### config.mk
export PLATFORM = asap7
export DESIGN_NAME = data_mem_ctrl
export DESIGN_NICKNAME = d
export VERILOG_FILES = /design/src/rtl/mips_mem_pkg.sv /design/src/rtl/mem_lane_mux.sv /design/src/rtl/data_mem_ctrl.sv
export SDC_FILE = /design/constraint.sdc
export NUM_CORES = 1
export LEC_CHECK = 0
export ABC_AREA = 1
export BUFFER_PORTS_ARGS = -buffer_cell BUFx3_ASAP7_75t_R
export CAP_MARGIN = 10
export CORE_UTILIZATION = 53
export CORNER = TC
export CTS_CLUSTER_SIZE = 8
export DETAILED_ROUTE_END_ITERATION = 8
export PLACE_DENSITY = 0.87
export SYNTH_ARGS = -nofsm -noshare
export SYNTH_HDL_FRONTEND = slang
export SYNTH_SLANG_ARGS = --single-unit
### constraint.sdc
# times in ps, capacitances in fF
create_clock -name clk -period 570 [get_ports clk]
set_clock_uncertainty 20 [all_clocks]
set_input_delay 57 -clock clk [delete_from_list [all_inputs] [get_ports clk]]
set_output_delay 57 -clock clk [all_outputs]
set_load 5 [all_outputs]
### src/rtl/mips_mem_pkg.sv
// mips_mem_pkg: shared size encodings, FSM state type and lane geometry for the MEM-stage controller.
package mips_mem_pkg;
  localparam logic [1:0] SZ_BYTE = 2'b00;
  localparam logic [1:0] SZ_HALF = 2'b01;
  localparam logic [1:0] SZ_WORD = 2'b10;
  localparam int LANES = 4;
  localparam int LANE_AW = 9;
  typedef enum logic [1:0] {IDLE, ISSUE, WAIT, DONE} state_t;
  function automatic logic [31:0] byte_mask(input logic [3:0] m);
    return {{8{m[3]}}, {8{m[2]}}, {8{m[1]}}, {8{m[0]}}};
  endfunction
endpackage

### src/rtl/mem_lane_mux.sv
// mem_lane_mux: big-endian offset/size to lane mask, store byte placement and load extension.
module mem_lane_mux
  import mips_mem_pkg::*;
(
  input  logic [1:0]  size,
  input  logic [1:0]  off,
  input  logic        uns,
  input  logic [31:0] wdata,
  input  logic [31:0] rdata,
  output logic [3:0]  mask,
  output logic [31:0] lane_wdata,
  output logic [31:0] ld_data
);
  logic [1:0] bl;
  logic [1:0] hl;
  logic [7:0] b;
  logic [15:0] h;
  // Offset o lives in lane 3-o, which in two bits is simply ~o.
  assign bl = ~off;
  assign hl = {~off[1], 1'b0};
  always_comb begin
    b = 8'(rdata >> {bl, 3'b000});
    h = 16'(rdata >> {hl[1], 4'b0000});
    mask = size == SZ_BYTE ? 4'b0001 << bl : size == SZ_HALF ? 4'b0011 << hl : 4'b1111;
    lane_wdata = size == SZ_BYTE ? {24'b0, wdata[7:0]} << {bl, 3'b000} :
                 size == SZ_HALF ? {16'b0, wdata[15:0]} << {hl[1], 4'b0000} : wdata;
    ld_data = size == SZ_BYTE ? {{24{~uns & b[7]}}, b} :
              size == SZ_HALF ? {{16{~uns & h[15]}}, h} : rdata;
  end
endmodule

### src/rtl/data_mem_ctrl.sv
// data_mem_ctrl: MEM-stage load/store controller driving four byte lanes.
// DATA_MEM_ALIGN_CHECK_EN turns misaligned half/word accesses into error responses.
module data_mem_ctrl
  import mips_mem_pkg::*;
#(
  parameter int TIMEOUT = 15
) (
  input  logic                clk,
  input  logic                rst,
  input  logic                req_valid,
  output logic                req_ready,
  input  logic                req_we,
  input  logic [1:0]          req_size,
  input  logic                req_unsigned,
  input  logic [10:0]         req_addr,
  input  logic [31:0]         req_wdata,
  output logic                resp_valid,
  output logic [31:0]         resp_rdata,
  output logic                resp_err,
  output logic [LANES-1:0]    lane_rd_en,
  output logic [LANES-1:0]    lane_wr_en,
  output logic [LANE_AW-1:0]  lane_addr,
  output logic [31:0]         lane_wdata,
  input  logic [31:0]         lane_rdata,
  input  logic [LANES-1:0]    lane_valid
);
  localparam int CW = $clog2(TIMEOUT + 1);
  state_t state, state_n;
  logic we_q, uns_q, err_q, bad, done_ok, timeout;
  logic [1:0] size_q, off_m;
  logic [10:0] addr_q;
  logic [31:0] wdata_q, dbuf, rdata_q, cur, ld_data, mux_wdata;
  logic [3:0] mask, seen, acc;
  logic [CW-1:0] cnt;
`ifdef DATA_MEM_ALIGN_CHECK_EN
  assign bad = req_size == 2'b11 || (req_size == SZ_HALF && req_addr[0]) ||
               (req_size == SZ_WORD && req_addr[1:0] != 2'b00);
`else
  assign bad = req_size == 2'b11;
`endif
  assign off_m = req_size == SZ_WORD ? 2'b00 : req_size == SZ_HALF ? {req_addr[1], 1'b0} : req_addr[1:0];
  // Lanes may answer in different cycles, so bytes already seen are held in dbuf.
  assign acc = seen | (lane_valid & mask);
  assign cur = (lane_rdata & byte_mask(lane_valid & mask)) | (dbuf & ~byte_mask(lane_valid & mask));
  assign done_ok = acc == mask;
  assign timeout = cnt == CW'(TIMEOUT - 1);
  mem_lane_mux u_mux (
    .size(size_q), .off(addr_q[1:0]), .uns(uns_q), .wdata(wdata_q), .rdata(cur),
    .mask(mask), .lane_wdata(mux_wdata), .ld_data(ld_data)
  );
  always_comb begin
    state_n = state;
    req_ready = state == IDLE;
    resp_valid = state == DONE;
    resp_err = state == DONE && err_q;
    resp_rdata = state == DONE ? rdata_q : 32'b0;
    lane_rd_en = state == ISSUE && !we_q ? mask : 4'b0;
    lane_wr_en = state == ISSUE && we_q ? mask : 4'b0;
    lane_addr = state == ISSUE ? addr_q[10:2] : '0;
    lane_wdata = state == ISSUE && we_q ? mux_wdata : 32'b0;
    unique case (state)
      IDLE: state_n = req_valid ? (bad ? DONE : ISSUE) : IDLE;
      ISSUE: state_n = WAIT;
      WAIT: state_n = done_ok || timeout ? DONE : WAIT;
      DONE: state_n = IDLE;
    endcase
  end
  always_ff @(posedge clk) begin
    if (rst) begin
      state <= IDLE;
      {we_q, uns_q, err_q, size_q, addr_q, wdata_q} <= '0;
      {dbuf, rdata_q, seen, cnt} <= '0;
    end else begin
      state <= state_n;
      if (state == IDLE && req_valid) begin
        we_q <= req_we;
        size_q <= req_size;
        uns_q <= req_unsigned;
        addr_q <= {req_addr[10:2], off_m};
        wdata_q <= req_wdata;
        err_q <= bad;
        {dbuf, rdata_q, seen, cnt} <= '0;
      end
      if (state == WAIT) begin
        seen <= acc;
        dbuf <= cur;
        cnt <= cnt + 1'b1;
        if (done_ok) rdata_q <= we_q ? 32'b0 : ld_data;
        else if (timeout) err_q <= 1'b1;
      end
    end
  end
endmodule

==> results.ini, run 1 <==
[final_layout]
syn_to_final_growth_pct=23.3
fill_cells=1022
final_cell_mix=BUFx3 (186), INVx1 (140), NAND2x1 (133), DFFHQNx1 (122), AND2x2 (117)
nets=1286
layout_commonest_cell=BUFx3
drive_above_1_share=0.445
n_antenna_cell=0

[grt]
grt_pass1_vias=8528
gr-usage-all-layers=0.121
grt_pass1_wl_um=4160
grt_max_degree=61
grt_overflow=0

[sta]
finalSetupTns_ps=0
finalSetupViolations=0
fin_crit_sh=0.898
rsz0062_at_grt=no
relSlewSlack=0.274
hold_violations=0
drv_slew=0
worst_pin_slew_ps=232
fin_crit_ps=512
fmax_mhz=1950

[logic_synthesis]
ys_seq_area_frac=0.319
synth_cells=975
syn-num-nets=1061
synth_area_per_cell_um2=0.114
ys_types=32
ys_seq_elements=122
ys_warn_count=1
syn_area_um2=112

[clock_tree]
tritoncts=done
clockBufferDepth=2
clkTransAtPathRegs_ps=14
htreeDepth=4
cts_resized=0
clk_latency_ps=83
cts_inserted_buffers=17
ctsRootBufferMaster=BUFx4
cts_sinks=122

[worst_setup_path]
cp-end-kind=output port
critPathMostFrequentCell=BUFx3
slowest_delay_ps=86
crit_family=buffers and inverters
slowest_stage=DFFHQNx1
cp.buffers_inverters=3
required_ps=493
crit_type=flop to output port
path_cells=OAI21x1, BUFx3, OR2x2, BUFx3, AND3x1, BUFx3
arrival_ps=435
startpoint_type=flop
crit_path_max_fanout=24

[pwr]
pwr-share-seq=0.361
power_density_mw_per_mm2=5760
p_sw_w=0.000242
power.share.clock=0.379
cell_internal_pwr_w=0.000551
p_comb_frac=0.260
power.total_w=0.000792
ir_worst_vdd_mv=2.40
p_sw_frac=0.305
leakagePower_nw=143

[placement]
portBuffers=169
hpwl_um=1890
gp_congestion=0.603

[floorplan]
core_um2=207
die_width_um=16.5
die_y_um=16.5
ioPinCount=170
start_util=0.539
die_area_um2=272
row_count=53

[routing]
antenna_left=0
wl_um=2710
via_count=9285
drcViolationCount=0
wl_per_cell_um=2.06
drt-vias-per-instance=7.04
drtPass1Iterations=4
drtIter0Drc=225

[status]
run_status=finished clean

[hold_path]
hold_class=input pin to flop

[job]
drv_cap=0

-- Yosys cell counts, drive strengths merged --
cell / n / share of area
AOI21: 62 / 0.065
AND2: 119 / 0.094
AND4: 1 / 0.00092
OAI22: 1 / 0.0013
AO221: 1 / 0.0013
NOR2: 27 / 0.022
OAI21: 51 / 0.053
OR3: 1 / 0.00078
AOI211: 1 / 0.0016
AO32: 39 / 0.041
DFFHQN: 122 / 0.32
NAND2: 134 / 0.11
BUF: 72 / 0.054
AO22: 3 / 0.0035
OA211: 6 / 0.0063
OA21: 95 / 0.087
AOI22: 22 / 0.029
OR2: 1 / 0.00078
AND3: 34 / 0.027
INV: 146 / 0.058
AO21: 37 / 0.029
-- per-layer routing --
metal	wire [µm]	global-route usage	up-vias	part of all wire
M1	-	-	3636	-
M2	869	0.251	4836	0.32
M3	1360	0.252	713	0.50
M4	389	0.0523	100	0.14
M5	96	0.0360	0	0.035
M6	0	0	0	0
M7	0	0	-	0
-- final cells by class --
class	count	area (µm²)	area share
multi-input cells	635	63.5	0.462
flip-flops and latches	122	35.6	0.259
repair buffers	278	23.1	0.168
inverters	146	6.50	0.0473
clock buffers	25	5.16	0.0375
well taps	106	3.09	0.0225
clock inverters	7	0.539	0.00392
-- flip-flops by register name (all words and copies together) (netlist names) --
signal and count:
addr_q 11, cnt 4, dbuf 32, err_q 1
rdata_q 32, seen 4, size_q 2, state 2
uns_q 1, wdata_q 32, we_q 1
-- tightest hold or removal path: stages --
cell and delay, ps:
BUFx3 15, NAND2x1 18, AOI21x1 12, BUFx2 18
-- stage by stage --
step	cells	worst slack [ps]	instance area, µm²	util	hold WS (ps)
after CTS	1318	64.2	137	0.663	0.590
final	1319	58.4	137	0.664	4.97
after detailed placement	1197	103	125	0.605	44.5
after floorplan	975	211	112	-	39.3
after global placement	1197	111	125	0.605	41.4
after global routing	1319	43.9	137	0.664	1.85
-- power groups by stage --
stage / clock network (W) / registers, W / logic (W)
final: 0.000300 / 0.000286 / 0.000206
after global placement: 0 / 0.000293 / 0.000191
after floorplan: 0 / 0.000289 / 0.000168
after global routing: 0.000310 / 0.000286 / 0.000214
after CTS: 0.000301 / 0.000286 / 0.000203
after detailed placement: 0 / 0.000293 / 0.000192
-- logic make-up (layout without fill, tap and decap cells) --
| kind of cell | Yosys count | in the layout | synth area share |
|---|---|---|---|
| compound gates | 318 | 318 | 0.318 |
| buf+inv | 218 | 456 | 0.112 |
| flops | 122 | 122 | 0.319 |
| simple gates | 317 | 317 | 0.251 |
-- what timing repair did --
item / in CTS / in global routing
hold buffers: 89 / 1
setup buffers: 0 / 0
hold endpoints to repair: 44 / 1
endpoints found under the setup margin: 0 / 0
-- final timing paths --
path,startpoint,slack [ps],depth (start not counted),end
max reg2reg,addr_q[1],92,11,rdata_q[0]
min reg2reg,seen[0],46,1,seen[0]
max,addr_q[1],58,6,lane_wdata[6]
min,req_size[1],5,4,size_q[1]
Note: power is estimated with default switching activity, not from simulation.
==> run 2: changes to the inputs <==
Settings changed: CAP_MARGIN 10 to 30, CTS_BUF_LIST from default to BUFx2_ASAP7_75t_R.
==> run 2 against run 1 <==
Via count rose by 2.4%. Final area barely moved. Sequential power fell by 1%. Fmax fell by 0.65%. Wire length rose by 3.8%. Non-clock buffer count rose by 46. Hold slack improved by 6.6 ps. Combinational power rose by 4%. Critical path type unchanged. Largest power group is now registers. Highest routed layer unchanged.
==> results.ini, run 2 (synthesis gave the netlist of run 1 again) <==
[status]
run_status=finished clean

[final_layout]
top_regs=dbuf (32), rdata_q (32), wdata_q (32)
n_antenna_cell=0
syn_to_final_growth_pct=23.2
nets=1332
drive_above_1_share=0.465
fin_cells=1365
layout_commonest_cell=BUFx3
final_cell_mix=BUFx3 (186), BUFx2 (154), INVx1 (140), NAND2x1 (133), DFFHQNx1 (122)

[routing]
wl_m2_um=886
dr_wl_m3_um=1420
antenna_left=0
drtIter0Drc=236
dr_wl_m4_um=394
via_count=9512
drcViolationCount=0
drtPass1Iterations=4
drt-vias-per-instance=6.97
wl_um=2810
wl_per_cell_um=2.06

[worst_setup_path]
r2r-end=rdata_q[0]
startpoint_type=flop
arrival_ps=438
crit_path_max_fanout=24
r2r-start=addr_q[1]
cp-end-kind=output port
r2r_slack_ps=89
required_ps=493
r2r_cells=11
crit_type=flop to output port

[placement]
gp_congestion=0.603
portBuffers=169
placed_cells=1197
hpwl_um=1890

[job]
drv_cap=0

[hold_path]
hold-path-cell-count=3
min-delay-start=lane_valid[0]
hold_class=input pin to flop
min_to=seen[0]

[clock_tree]
cts_sinks=122
clk_latency_ps=82
clkTransAtPathRegs_ps=33
ctsRootBufferMaster=BUFx2
postCtsSetupBuffers=0
clockBufferDepth=2
tritoncts=done
cts_inserted_buffers=17
htreeDepth=4
cts_resized=0

[sta]
rsz0062_at_grt=no
fmax_mhz=1940
hold_violations=0
drv_slew=0
relSlewSlack=0.261
finalSetupViolations=0
fin_crit_sh=0.903
fin_crit_ps=515
finalSetupTns_ps=0
worst_pin_slew_ps=237

[grt]
grt_overflow=0
grt_max_degree=61
grt_pass1_wl_um=4180
gr-usage-all-layers=0.122
grt_pass1_vias=8538

[pwr]
leakagePower_nw=140
ir_worst_vdd_mv=1.85
power_density_mw_per_mm2=4620

[floorplan]
start_util=0.539
die_area_um2=272
die_width_um=16.5
row_count=53
core_um2=207
ioPinCount=170
die_y_um=16.5

## run 2: final cells by class
type	instances	area (µm²)
repair buffers	324	26.5
clock buffers	18	1.31
inverters	146	6.50
multi-input cells	635	63.5
flip-flops and latches	122	35.6
clock inverters	14	1.01
well taps	106	3.09
fillers	1025	69.7
## run 2: worst max path at each step
stage | startpoint | endpoint | slack (ps) | cells past startpoint
5_1_grt | addr_q[1] | lane_wdata[6] | 38 | 6
2_1_floorplan | addr_q[1] | lane_rd_en[0] | 211 | 7
3_3_place_gp | addr_q[1] | rdata_q[3] | 111 | 11
6_report | addr_q[1] | lane_wdata[5] | 55 | 6
4_1_cts | addr_q[1] | lane_rd_en[0] | 59 | 6
3_5_place_dp | addr_q[1] | rdata_q[9] | 103 | 11
## run 2: through the flow
step	util	cell area, µm²	hold WS [ps]	power [W]	setup WS [ps]
final	0.664	137	11.6	0.000635	55.1
after floorplan	-	112	39.3	0.000457	211
after CTS	0.652	135	0.0334	0.000628	59.5
after global routing	0.664	137	1.65	0.000653	37.7
after detailed placement	0.605	125	44.5	0.000486	103
after global placement	0.605	125	41.4	0.000484	111
## run 2: where the power goes
part | internal [W] | switching [W] | leakage (nW)
clock | 0.0000406 | 0.0000986 | 2.28
combinational | 0.0000867 | 0.000127 | 111
sequential | 0.000273 | 0.00000932 | 27.1
total | 0.000400 | 0.000235 | 140
## run 2: per-layer routing
layer	track usage	vias to the layer above	part of all wire
M1	-	3728	-
M2	0.252	4970	0.31
M3	0.255	692	0.50
M4	0.0532	122	0.14
M5	0.0354	0	0.041
M6	0	0	0
M7	0	-	0
## run 2: what timing repair did
action                                  in CTS  in global routing
hold endpoints to repair                    47                 33
endpoints found under the setup margin       0                  0
hold buffers                               103                 33
## run 2: worst max-delay path: stages (launching register included)
cell,delay [ps]
DFFHQNx1,92
OAI21x1,66
BUFx3,48
OR2x2,30
BUFx3,43
AND3x1,40
BUFx3,25
